$ cat src/rtl/frost32_irq_ctrl_if.sv
// rtl/frost32_irq_ctrl_if.sv - source/CPU-side signal bundle for frost32_irq_ctrl
// master: interrupt sources and stall/clear drivers; slave: the controller itself.
interface frost32_irq_ctrl_if #(
  parameter int NUM_CHAN = 4,
  parameter int IDW      = (NUM_CHAN > 1) ? $clog2(NUM_CHAN) : 1
);
  logic [NUM_CHAN-1:0] irq_src;
  logic [NUM_CHAN-1:0] edge_mode;
  logic [NUM_CHAN-1:0] enable;
  logic                wait_for_mem;
  logic                clr_valid;
  logic [IDW-1:0]      clr_chan;
  logic                interrupt;
  logic [IDW-1:0]      irq_id;
  logic [NUM_CHAN-1:0] pending;
  logic [15:0]         dispatch_count;

  modport master (
    output irq_src, edge_mode, enable, wait_for_mem, clr_valid, clr_chan,
    input  interrupt, irq_id, pending, dispatch_count
  );

  modport slave (
    input  irq_src, edge_mode, enable, wait_for_mem, clr_valid, clr_chan,
    output interrupt, irq_id, pending, dispatch_count
  );
endinterface

$ cat src/rtl/frost32_irq_ctrl.sv
// rtl/frost32_irq_ctrl.sv - edge/level interrupt aggregator driving Frost32Cpu.interrupt
// Optional dispatch statistics counter: FROST32_IRQ_CTRL_STATS_EN.
module frost32_irq_ctrl #(
  parameter int NUM_CHAN  = 4,
  parameter int PULSE_LEN = 3,
  parameter int GAP_LEN   = 8
) (
  input  logic               clk,
  input  logic               rst_n,
  frost32_irq_ctrl_if.slave  bus
);
  localparam int IDW    = (NUM_CHAN > 1) ? $clog2(NUM_CHAN) : 1;
  localparam int MAXLEN = (PULSE_LEN > GAP_LEN) ? PULSE_LEN : GAP_LEN;
  localparam int CW     = (MAXLEN > 0) ? $clog2(MAXLEN + 1) : 1;

  localparam logic [CW-1:0] PULSE_LOAD = CW'(PULSE_LEN - 1);
  localparam logic [CW-1:0] GAP_LOAD   = (GAP_LEN > 0) ? CW'(GAP_LEN - 1) : '0;
  localparam logic [CW-1:0] CNT_ONE    = CW'(1);

  localparam logic [1:0] S_IDLE  = 2'd0;
  localparam logic [1:0] S_PULSE = 2'd1;
  localparam logic [1:0] S_GAP   = 2'd2;

  logic [1:0]          r_state;
  logic [CW-1:0]       r_cnt;
  logic [IDW-1:0]      r_irq_id;
  logic [NUM_CHAN-1:0] r_pending;
  logic [NUM_CHAN-1:0] r_prev_src;

  logic [NUM_CHAN-1:0] w_edge;
  logic [NUM_CHAN-1:0] w_cand;
  logic [NUM_CHAN-1:0] w_sel_onehot;
  logic [NUM_CHAN-1:0] w_clr_hit;
  logic [NUM_CHAN-1:0] w_pending_nxt;
  logic [IDW-1:0]      w_sel_id;
  logic                w_decide;
  logic                w_start;

  assign w_edge       = bus.irq_src & ~r_prev_src;
  assign w_cand       = r_pending & bus.enable;
  assign w_sel_onehot = w_cand & (~w_cand + NUM_CHAN'(1));

  always_comb begin
    w_sel_id = '0;
    for (int i = NUM_CHAN - 1; i >= 0; i--) begin
      if (w_cand[i]) w_sel_id = IDW'(i);
    end
  end

  // The final gap cycle doubles as the idle decision point, so back-to-back
  // dispatches are exactly PULSE_LEN + GAP_LEN cycles apart.
  assign w_decide = (r_state == S_IDLE) || ((r_state == S_GAP) && (r_cnt == '0));
  assign w_start  = w_decide && (|w_cand) && !bus.wait_for_mem;

  always_comb begin
    w_clr_hit     = '0;
    w_pending_nxt = '0;
    for (int i = 0; i < NUM_CHAN; i++) begin
      w_clr_hit[i] = bus.clr_valid && (bus.clr_chan == IDW'(i));
      if (bus.edge_mode[i])
        w_pending_nxt[i] = w_edge[i] |
                           (r_pending[i] & ~w_clr_hit[i] & ~(w_start & w_sel_onehot[i]));
      else
        w_pending_nxt[i] = bus.irq_src[i];
    end
  end

  always_ff @(posedge clk or negedge rst_n) begin
    if (!rst_n) begin
      r_state    <= S_IDLE;
      r_cnt      <= '0;
      r_irq_id   <= '0;
      r_pending  <= '0;
      r_prev_src <= '0;
    end else begin
      r_prev_src <= bus.irq_src;
      r_pending  <= w_pending_nxt;
      case (r_state)
        S_PULSE: begin
          if (r_cnt == '0) begin
            if (GAP_LEN > 0) begin
              r_state <= S_GAP;
              r_cnt   <= GAP_LOAD;
            end else begin
              r_state <= S_IDLE;
            end
          end else begin
            r_cnt <= r_cnt - CNT_ONE;
          end
        end
        S_GAP: begin
          if (r_cnt != '0) r_cnt <= r_cnt - CNT_ONE;
          else             r_state <= S_IDLE;
        end
        default: r_state <= S_IDLE;
      endcase
      if (w_start) begin
        r_state  <= S_PULSE;
        r_cnt    <= PULSE_LOAD;
        r_irq_id <= w_sel_id;
      end
    end
  end

  assign bus.interrupt = (r_state == S_PULSE);
  assign bus.irq_id    = r_irq_id;
  assign bus.pending   = r_pending;

`ifdef FROST32_IRQ_CTRL_STATS_EN
  logic [15:0] r_dispatch_count;

  always_ff @(posedge clk or negedge rst_n) begin
    if (!rst_n)
      r_dispatch_count <= '0;
    else if (w_start && (r_dispatch_count != 16'hFFFF))
      r_dispatch_count <= r_dispatch_count + 16'd1;
  end

  assign bus.dispatch_count = r_dispatch_count;
`else
  assign bus.dispatch_count = 16'h0000;
`endif
endmodule

$ cat src/flat_wrapper.sv
// flat-port wrapper written by rule: the top's interface ports become plain ports
module frost32_irq_ctrl_flat 
#(
  parameter int NUM_CHAN  = 4,
  parameter int PULSE_LEN = 3,
  parameter int GAP_LEN   = 8
)
  (clk, rst_n, bus_irq_src, bus_edge_mode, bus_enable, bus_wait_for_mem, bus_clr_valid, bus_clr_chan, bus_interrupt, bus_irq_id, bus_pending, bus_dispatch_count);
  frost32_irq_ctrl_if #(.NUM_CHAN(NUM_CHAN)) bus_i ();
  input  logic clk;
  input  logic rst_n;
  input wire logic [$bits(bus_i.irq_src)-1:0] bus_irq_src;
  input wire logic [$bits(bus_i.edge_mode)-1:0] bus_edge_mode;
  input wire logic [$bits(bus_i.enable)-1:0] bus_enable;
  input wire logic [$bits(bus_i.wait_for_mem)-1:0] bus_wait_for_mem;
  input wire logic [$bits(bus_i.clr_valid)-1:0] bus_clr_valid;
  input wire logic [$bits(bus_i.clr_chan)-1:0] bus_clr_chan;
  output wire logic [$bits(bus_i.interrupt)-1:0] bus_interrupt;
  output wire logic [$bits(bus_i.irq_id)-1:0] bus_irq_id;
  output wire logic [$bits(bus_i.pending)-1:0] bus_pending;
  output wire logic [$bits(bus_i.dispatch_count)-1:0] bus_dispatch_count;
  assign bus_i.irq_src = bus_irq_src;
  assign bus_i.edge_mode = bus_edge_mode;
  assign bus_i.enable = bus_enable;
  assign bus_i.wait_for_mem = bus_wait_for_mem;
  assign bus_i.clr_valid = bus_clr_valid;
  assign bus_i.clr_chan = bus_clr_chan;
  assign bus_interrupt = bus_i.interrupt;
  assign bus_irq_id = bus_i.irq_id;
  assign bus_pending = bus_i.pending;
  assign bus_dispatch_count = bus_i.dispatch_count;
  frost32_irq_ctrl #(.NUM_CHAN(NUM_CHAN), .PULSE_LEN(PULSE_LEN), .GAP_LEN(GAP_LEN)) u_core (.clk(clk), .rst_n(rst_n), .bus(bus_i));
endmodule
$ cat config.mk
export PLATFORM = asap7
export DESIGN_NAME = frost32_irq_ctrl_flat
export DESIGN_NICKNAME = d
export VERILOG_FILES = /design/src/rtl/frost32_irq_ctrl_if.sv /design/src/rtl/frost32_irq_ctrl.sv /design/src/flat_wrapper.sv
export SDC_FILE = /design/constraint.sdc
export NUM_CORES = 1
export LEC_CHECK = 0
export ABC_AREA = 1
export BUFFER_PORTS_ARGS = -buffer_cell BUFx3_ASAP7_75t_R
export CAP_MARGIN = 20
export CORE_AREA = 1 1 6 7.2
export CORNER = BC
export DETAILED_ROUTE_END_ITERATION = 8
export DIE_AREA = 0 0 7 8.2
export GPL_TIMING_DRIVEN = 1
export MAX_ROUTING_LAYER = M5
export PLACE_DENSITY = 0.93
export SYNTH_ARGS = -nofsm -noshare
export SYNTH_HDL_FRONTEND = slang
export SYNTH_SLANG_ARGS = --single-unit
export TNS_END_PERCENT = 20
$ cat constraint.sdc
# times in ps, capacitances in fF
create_clock -name clk -period 466 [get_ports clk]
set_input_delay 139.8 -clock clk [delete_from_list [all_inputs] [get_ports clk]]
set_output_delay 139.8 -clock clk [all_outputs]
set_load 3 [all_outputs]
==> results of run 1 <==
logic make-up (layout without fill, tap and decap cells):
kind of cell | Yosys count | count (layout)
simple gates | 41 | 41
buf+inv | 40 | 52
compound gates | 22 | 22
flops | 16 | 16
other cells | 2 | 32
xor+xnor | 1 | 1
registers in the layout, summed over array words and instances (netlist names):
name	cells
u_core.r_state	2
u_core.bus.irq_id	2
u_core.r_cnt	4
u_core.bus.pending	4
u_core.r_prev_src	4
worst max-delay path, stage by stage, from the launching register on:
cell	delay (ps)
DFFASRHQNx1	56
NAND2x1	26
INVx2	11
BUFx3	17
power breakdown:
group,internal [mW],switching (mW),total (mW),leakage (nW)
Sequential,0.0608,0.0125,0.0734,1.85
Clock,0.0183,0.0164,0.0347,0.283
Combinational,0.0411,0.0699,0.111,6.56
worst min path at each step:
stage	from	to	slack, ps	depth (start not counted)
final	u_core.r_cnt[3]	u_core.r_cnt[3]	40	1
after global routing	u_core.bus.irq_id[1]	u_core.bus.irq_id[1]	42	1
after CTS	u_core.r_cnt[3]	u_core.r_cnt[3]	40	1
after detailed placement	u_core.bus.irq_id[1]	u_core.bus.irq_id[1]	40	1
after global placement	u_core.r_cnt[3]	u_core.r_cnt[3]	38	1
after floorplan	u_core.r_cnt[3]	u_core.r_cnt[3]	37	1
layer usage:
metal	wire length, um	up-vias	GRT usage
M1	-	412	-
M2	91	528	0.119
M3	148	59	0.147
M4	20	26	0.0172
M5	21	0	0.0336
M6	0	0	-
M7	0	-	-
layout make-up:
class | count | area, sq um
fill | 171 | 9.97
multi-input combinational | 64 | 7.09
sequential | 16 | 6.07
timing repair buffer | 24 | 2.10
tie | 32 | 1.40
tap | 44 | 1.28
inverter | 24 | 1.21
clock buffer | 4 | 0.394
per-stage QoR:
step,area [sq um],std cells,util,setup WS [ps],hold WS [ps]
6_report,19.5,208,0.662,182,39.6
5_1_grt,19.5,208,0.662,177,42.2
3_5_place_dp,19.1,204,0.649,215,40.5
2_1_floorplan,16.9,152,-,233,36.5
3_3_place_gp,19.1,204,0.649,218,38.1
4_1_cts,19.5,208,0.662,182,40.5
layout by cell type, fill, tap and decap left out:
master / netlist / final
AO21x1: 1 / 1
TIELOx1: 1 / 16
AO21x2: 1 / 1
OR3x1: 4 / 4
NOR3x1: 4 / 4
AOI21x1: 4 / 4
NOR2x2: 3 / 3
OAI21x1: 14 / 14
AND3x1: 5 / 5
BUFx3: 0 / 24
TIEHIx1: 1 / 16
BUFx2: 16 / 3
INVx2: 4 / 4
BUFx8: 0 / 1
NOR2x1: 9 / 9
INVx4: 1 / 1
AOI211x1: 2 / 2
INVx3: 2 / 2
INVx1: 17 / 17
DFFASRHQNx1: 16 / 16
NAND2x1: 12 / 12
NAND2x2: 4 / 4
XNOR2x2: 1 / 1
==> metrics.md, run 1 <==
| Metric | Value |
|---|---|
| Status | finished clean |
| Synthesized area per cell | 0.128 sq um |
| Core ar. | approximately 30 sq um |
| Total CTS buffers | 3 |
| Worst r2r dst | u_core.r_cnt[0] |
| Antenna diode instance count | 0 |
| Largest family of logic cells by synthesized area | simple AND/OR/NAND/NOR gates |
| Actual slew at the worst max-slew pin | approximately 53 ps |
| Reg2reg setup slack | 298 ps |
| Setup violations, final | 0 |
| Clock slew at reported path FFs | approximately 21 ps |
| Top-count cell post-synth | INVx1 |
| Commonest cells in the netlist | INVx1, BUFx2, DFFASRHQNx1, OAI21x1, NAND2x1 |
| Relative slew slack | 0.834 |
| Total clock sinks | 16 |
| Post-Syn Area | 15.6 sq um |
| Max H-tree Level | 1 |
| Critical Path End Type | output port |
| Wire per inst | 1.35 um |
| Setup crit end | bus_interrupt |
| Adder-cell share of the synthesized area | 0 |
| Setup TNS Final | 0 ps |
| First-pass GRT wire length | just under 500 um |
| Fraction of layout cells with a size suffix above 1 | 0.268 |
| Synth-to-Final Area Change | 25.1% |
| RSZ-0062 raised after global routing | no |
| First-pass DRT Iterations | 3 |
| HPWL after DPL | 244 um |
| Nets | 183 |
| XOR/XNOR Fraction of Synth Area | 0.0103 |
| Synthesized flop and latch total | 16 |
| 1st-iter DRT viols | 21 |
| Die W | approximately 7 um |
| Worst r2r src | u_core.r_cnt[2] |
| Post-Route WL | 281 um |
| WP data required | 326 ps |
| # resized after CTS | 0 |
| Worst hold path type | reg -> reg |
| Root Buffer | BUFx2 |
| Die Y | about 8 um |
| CTS max path bufs | 2 |
| Largest net degree at the start of global routing | 17 |
| Vias | 1,025 |
| Gpl congestion | about 0.52 |
| GRT Total Usage | 0.0852 |
| Grt total ovfl | 0 |
| Pleak | 8.69 nW |
| CP startpoint | u_core.r_state[1] |
| Complex-gate fraction of the synthesized area | 0.169 |
| Final hold viol count | 0 |
| Later-pin clock latency in the skew report | roughly 32 ps |
| Post-CTS setup buffers | 0 |
| Vias in the first global route | 1,100 |
| PortBufs | 24 |
| Post-CTS Hold Buffers | 0 |
| # DRC | 0 |
| Total power | approximately 0.22 mW |
| Top cell type by total area after synthesis | DFFASRHQNx1 |
| FP Rows | 22 |
| Final slew viol count | 0 |
| Pwr dens | 11,200 mW/mm^2 |
| Post-synth ARST share | 1.00 |
| CTS tree | built |
| Routed vias/inst | 4.93 |
| Synth top area share | 0.388 |
| Syn Inst Count | 122 |
| Warnings, synthesis | 1 |
| Peak VDD IR | 0.00409 V |
| Seq/Total Area, Yosys | 0.388 |
| CP Max Fanout | 4 |
| F_max | 3530 MHz |
| Antenna viol nets, final | 0 |
| Period Utilization, post-route | 0.608 |
| Number of library cell types mapped by synthesis | 21 |
| Max Cap Viol | 0 |
| Kind of critical path | reg -> out |
| Die area | 57.4 sq um |
| Initial core utilization | 0.529 |
| Worst EP arrival | 144 ps |
| Predominant post-synthesis flop cell | DFFASRHQNx1 |
| Worst Setup Start Kind | register |
| Tmin final | approximately 280 ps |
| Clock skew | 2.49 ps |
| Simple-Gate Fraction of Synth Area | 0.275 |
| R2R cell count | 7 |
| Top cells by area, synth | DFFASRHQNx1, OAI21x1, BUFx2 |
| # IOs | 41 |
(Power assumes the default switching activity.)
==> run 2, diff against run 1 <==
--- a/config.mk
+++ b/config.mk
@@ -5,16 +5,16 @@
 export SDC_FILE = /design/constraint.sdc
 export NUM_CORES = 1
 export LEC_CHECK = 0
-export ABC_AREA = 1
+export ABC_AREA = 0
 export BUFFER_PORTS_ARGS = -buffer_cell BUFx3_ASAP7_75t_R
 export CAP_MARGIN = 20
-export CORE_AREA = 1 1 6 7.2
+export CORE_AREA = 1 1 6.2 7.4
 export CORNER = BC
 export DETAILED_ROUTE_END_ITERATION = 8
-export DIE_AREA = 0 0 7 8.2
+export DIE_AREA = 0 0 7.2 8.4
 export GPL_TIMING_DRIVEN = 1
 export MAX_ROUTING_LAYER = M5
-export PLACE_DENSITY = 0.93
+export PLACE_DENSITY = 0.85
 export SYNTH_ARGS = -nofsm -noshare
 export SYNTH_HDL_FRONTEND = slang
 export SYNTH_SLANG_ARGS = --single-unit
==> constraint.sdc (replaced) <==
# times in ps, capacitances in fF
create_clock -name clk -period 236 [get_ports clk]
set_input_delay 70.8 -clock clk [delete_from_list [all_inputs] [get_ports clk]]
set_output_delay 70.8 -clock clk [all_outputs]
set_load 3 [all_outputs]
==> metrics.md, run 2 <==
| Metric | Value |
|---|---|
| Status | finished clean |
| CP peak stage delay | 52 ps |
| Non-filler cells, final | roughly 200 |
| Setup violations, final | 0 |
| Final slew viol count | 0 |
| PortBufs | 24 |
| Wire per inst | approximately 1.3 um |
| Antenna viol nets, final | 0 |
| Max Cap Viol | 0 |
| Setup TNS Final | 0 ps |
| Worst hold path type | in -> reg |
| Post-synth ARST share | 1.00 |
| Peak VDD IR | 0.00870 V |
| Core ar. | 31.9 sq um |
| Slowest CP cell | DFFASRHQNx1 |
| Hold_ws | ~35 ps |
| DRT M2 WL | 94 um |
| Setup ws final | just under 20 ps |
| CP cell instances | INVx1, AND2x2, BUFx3 |
| Top-count cell post-synth | INVx1 |
| Vias | 1,010 |
| Most frequent cells in the layout | BUFx3, INVx1, TIELOx1, DFFASRHQNx1, TIEHIx1 |
| HPWL after DPL | 224 um |
| Period Utilization, post-route | 0.917 |
| Post-Syn Area | between 10 and 15 sq um |
| Max H-tree Level | 1 |
| XOR/XNOR Fraction of Synth Area | 0.0230 |
| Grt total ovfl | 0 |
| Later-pin clock latency in the skew report | 32 ps |
| Final hold viol count | 0 |
| # resized after CTS | 0 |
| F_max | 4620 MHz |
| Seq/Total Area, Yosys | 0.436 |
| GRT Total Usage | 0.0761 |
| Total CTS buffers | 3 |
| Post-CTS setup buffers | 0 |
| Vias in the first global route | 1,032 |
| Most common cell after layout, fill and taps aside | BUFx3 |
| Nets | between 150 and 200 |
| CTS tree | built |
| Clock slew at reported path FFs | 21 ps |
| Simple-Gate Fraction of Synth Area | 0.190 |
| WP data required | 165 ps |
| Utilization after layout | 0.556 |
| CTS max path bufs | 2 |
| RSZ-0062 raised after global routing | no |
| Largest family of logic cells by synthesized area | simple AND/OR/NAND/NOR gates |
| Clock skew | 2.07 ps |
| Total power | 0.409 mW |
| Worst Setup Start Kind | register |
| Adder-cell share of the synthesized area | 0 |
| Placed cell count | 191 |
| Fraction of layout cells with a size suffix above 1 | 0.289 |
| Die area | just over 60 sq um |
| Gpl congestion | 0.603 |
| Kind of critical path | reg -> out |
| Predominant post-synthesis flop cell | DFFASRHQNx1 |
| Synthesized flop and latch total | 16 |
| Number of library cell types mapped by synthesis | 26 |
| DR WL M4 | about 26 um |
| Root Buffer | BUFx2 |
| Total clock sinks | 16 |
| Place WS | 41.9 ps |
| Relative slew slack | 0.871 |
| FP Rows | 23 |
| Post-Route WL | 263 um |
| Die Y | 8.40 um |
| Synth top area share | 0.436 |
| First-pass DRT Iterations | 3 |
| Tmin final | 216 ps |
| Syn Inst Count | 108 |
| DP Area | 17.3 sq um |
| Initial core utilization | 0.437 |
| # IOs | 41 |
| Fin area | between 15 and 20 sq um |
| 1st-iter DRT viols | 4 |
| Critical Path End Type | output port |
| Synth-to-Final Area Change | 27.1% |
| Actual slew at the worst max-slew pin | 41.4 ps |
| Pleak | slightly below 8 nW |
| Top cells by area, synth | DFFASRHQNx1, BUFx2, INVx1 |
| Worst EP arrival | about 150 ps |
| Complex-gate fraction of the synthesized area | 0.175 |
| M3 Wirelength | 124 um |
| Top cell type by total area after synthesis | DFFASRHQNx1 |
| # DRC | 0 |
| Die W | 7.20 um |
| Warnings, synthesis | 1 |
| Antenna diode instance count | 0 |
| Post-CTS Hold Buffers | 0 |
| Pwr dens | 23,100 mW/mm^2 |
| Routed vias/inst | 5.18 |
| Commonest cells in the netlist | INVx1, BUFx2, DFFASRHQNx1, AO21x1 |
| First-pass GRT wire length | 449 um |
| CP Max Fanout | 7 |
| Synthesized area per cell | 0.129 sq um |
| Largest net degree at the start of global routing | 17 |
-- run 2: changes by cell type after synthesis, moves of 4 or more --
cell	before	now
NAND2x1	12	5
INVx2	4	0
OAI21x1	14	3
NAND2x2	4	0
OA211x2	0	4
NOR2x1	9	1
AO21x1	1	6
INVx1	17	21
-- run 2: final timing paths --
check | startpoint | end | slack, ps | cells after the start
min in group asynchronous | rst_n | u_core.r_state[0] | 36 | 1
hold / removal | bus_irq_src[3] | u_core.r_prev_src[3] | 35 | 1
setup reg to reg | u_core.r_cnt[1] | u_core.bus.irq_id[0] | 40 | 5
setup / recovery | u_core.r_state[0] | bus_interrupt | 20 | 3
max in group asynchronous | rst_n | u_core.r_prev_src[3] | 189 | 1
hold reg to reg | u_core.r_prev_src[1] | u_core.bus.pending[1] | 44 | 2
-- run 2: layout make-up --
cell class | instances | area (sq um)
fillers | 193 | 14.2
flip-flops and latches | 16 | 6.07
multi-input cells | 51 | 5.39
repair buffers | 25 | 2.19
tie cells | 32 | 1.40
well taps | 46 | 1.34
inverters | 21 | 0.919
clock buffers | 4 | 0.394
-- run 2: report_power, final --
group / total [mW] / leakage, nW / switching [mW] / internal (mW)
Combinational: 0.200 / 5.61 / 0.104 / 0.0962
Clock: 0.0689 / 0.283 / 0.0327 / 0.0362
Sequential: 0.140 / 1.84 / 0.0218 / 0.119
-- run 2: critical path, delay by kind of cell, from the launching register on --
kind	cells	cell delay (ps)
simple gates	1	26
flops	1	52
buf+inv	2	34
-- run 2: logic make-up after synthesis --
| kind of cell | Yosys count |
|---|---|
| and+or+nand+nor | 27 |
| other | 2 |
| xor gates and xnor gates | 2 |
| AOI/OAI and AO/OA | 22 |
| buffers and inverters | 39 |
| DFF | 16 |
-- run 2: metal layers --
metal  up-vias  GRT usage  share of wire
M1         386          -              -
M2         530      0.116           0.36
M3          74      0.121           0.47
M4          20     0.0231          0.099
M5           0     0.0248          0.061
M6           0          -              0
M7           -          -              0
==> run 3, diff against run 2 <==
--- a/config.mk
+++ b/config.mk
@@ -10,11 +10,13 @@
 export CAP_MARGIN = 20
 export CORE_AREA = 1 1 6.2 7.4
 export CORNER = BC
+export CTS_CLUSTER_DIAMETER = 15
 export DETAILED_ROUTE_END_ITERATION = 8
 export DIE_AREA = 0 0 7.2 8.4
 export GPL_TIMING_DRIVEN = 1
 export MAX_ROUTING_LAYER = M5
 export PLACE_DENSITY = 0.85
+export SETUP_SLACK_MARGIN = 40.0
 export SYNTH_ARGS = -nofsm -noshare
 export SYNTH_HDL_FRONTEND = slang
 export SYNTH_SLANG_ARGS = --single-unit
==> metrics.md, run 3 (synthesized netlist as in run 2, its figures left out) <==
| Metric | Value |
|---|---|
| # DRC | 0 |
| F_max | between 5000 and 6000 MHz |
| Post-CTS Hold Buffers | 0 |
| Routed vias/inst | 5.14 |
| Worst Setup Start Kind | register |
| Fin area | 18.2 sq um |
| Nets | 173 |
| # IOs | 41 |
| Worst EP arrival | 122 ps |
| Total clock sinks | 16 |
| Max Cap Viol | 0 |
| Actual slew at the worst max-slew pin | approximately 37 ps |
| Antenna diode instance count | 0 |
| CP cell instances | INVx2, AND2x4, BUFx3 |
| Kind of critical path | reg -> out |
| Status | finished clean |
| Most common cell after layout, fill and taps aside | BUFx3 |
| Die W | approximately 7.2 um |
| Die area | 60.5 sq um |
| Core ar. | 31.9 sq um |
| Largest net degree at the start of global routing | 17 |
| DRT M2 WL | 94 um |
| Vias in the first global route | 1,054 |
| Slowest CP cell | DFFASRHQNx1 |
| WP data required | 165 ps |
| Buf/Inv on CP | 2 |
| CTS tree | built |
| Final slew viol count | 0 |
| First-pass DRT Iterations | 3 |
| Clock slew at reported path FFs | 21 ps |
| Crit path max-delay family | flip-flops |
| DR WL M4 | 27 um |
| Placed cell count | 191 |
| CP Max Fanout | 2 |
| Pwr dens | between 20,000 and 25,000 mW/mm^2 |
| Tmin final | roughly 190 ps |
| RSZ-0062 raised after global routing | yes |
| CP startpoint | u_core.r_state[0] |
| M3 usage | 0.126 |
| PortBufs | 24 |
| 1st-iter DRT viols | 4 |
| Non-filler cells, final | 200 |
| First-pass GRT wire length | 458 um |
| Vias | a little over 1,000 |
| Wire per inst | 1.36 um |
| Peak VDD IR | roughly 0.011 V |
| Fraction of layout cells with a size suffix above 1 | 0.318 |
| Hold Startpoint | bus_irq_src[3] |
| Later-pin clock latency in the skew report | between 30 and 40 ps |
| Period Utilization, post-route | 0.815 |
| FP Rows | 23 |
| Synth-to-Final Area Change | 30.8% |
| Setup TNS Final | 0 ps |
| CTS max path bufs | 2 |
| Final hold viol count | 0 |
| Clock skew | ~2.1 ps |
| GR Util M2 | 0.116 |
| Max H-tree Level | 1 |
| Grt M4 use | 0.0231 |
| GRT Total Usage | 0.0777 |
| Global routing's busiest layer | M3 |
| Most frequent cells in the layout | BUFx3, INVx1, TIELOx1, DFFASRHQNx1, TIEHIx1 |
| Initial core utilization | 0.437 |
| Die Y | 8.40 um |
| Root Buffer | BUFx2 |
| Pleak | 8.23 nW |
| Worst r2r src | u_core.r_cnt[1] |
| Setup violations, final | 0 |
| HPWL after DPL | 224 um |
| M3 Wirelength | 132 um |
| Post-Route WL | between 200 and 300 um |
| Gpl congestion | a little over 0.6 |
| Total CTS buffers | 3 |
| Worst hold path type | in -> reg |
| Relative slew slack | 0.884 |
| Grt total ovfl | 0 |
| DP Area | ~17 sq um |
| Antenna viol nets, final | 0 |
| CP peak stage delay | 48 ps |
| Critical Path End Type | output port |
run 3: cell count changes in the layout (fill, tap and decap cells not counted), sizes merged:
cell,delta
BUF,+5
run 3: repair_timing:
action                                  in CTS  in global routing
endpoints found under the setup margin       1                  2
setup buffers                                3                  2
cloned                                       0                  0
gates resized for setup                      2                  0
run 3: through the flow:
stage                     power [mW]  hold WS, ps  setup WS [ps]  utilization
after floorplan                0.312         42.0           44.9            -
after global placement         0.339         42.9           44.8        0.543
after detailed placement       0.343         44.2           41.9        0.543
after CTS                      0.428         34.2           40.6        0.566
after global routing           0.453         33.1           39.2        0.572
final                          0.437         34.6           43.6        0.572
run 3: layout make-up:
cell class / count / area [sq um]
clock buffer: 4 / 0.394
multi-input combinational: 51 / 5.45
fill: 188 / 13.6
timing repair buffer: 30 / 2.62
tap: 46 / 1.34
inverter: 21 / 0.933
sequential: 16 / 6.07
tie: 32 / 1.40
run 3: per-layer routing:
layer  part of all wire  up-vias
M6                    0        0
M7                    0        -
M2                 0.35      540
M1                    -      396
M5                0.059        0
M3                 0.49       72
M4                 0.10       20
run 3: final timing paths:
path,to,slack [ps],cells after the start
hold reg to reg,u_core.bus.pending[1],44,2
setup reg to reg,u_core.bus.irq_id[0],46,5
hold / removal,u_core.r_prev_src[3],35,1
min in group asynchronous,u_core.r_state[0],36,1
max in group asynchronous,u_core.r_prev_src[3],189,1
setup / recovery,bus_interrupt,44,3
run 3: power breakdown:
| part | switching, mW | total [mW] | leakage [nW] | internal (mW) |
|---|---|---|---|---|
| registers | 0.0176 | 0.136 | 1.84 | 0.119 |
| clock network | 0.0327 | 0.0689 | 0.283 | 0.0362 |
| logic | 0.115 | 0.232 | 6.11 | 0.117 |
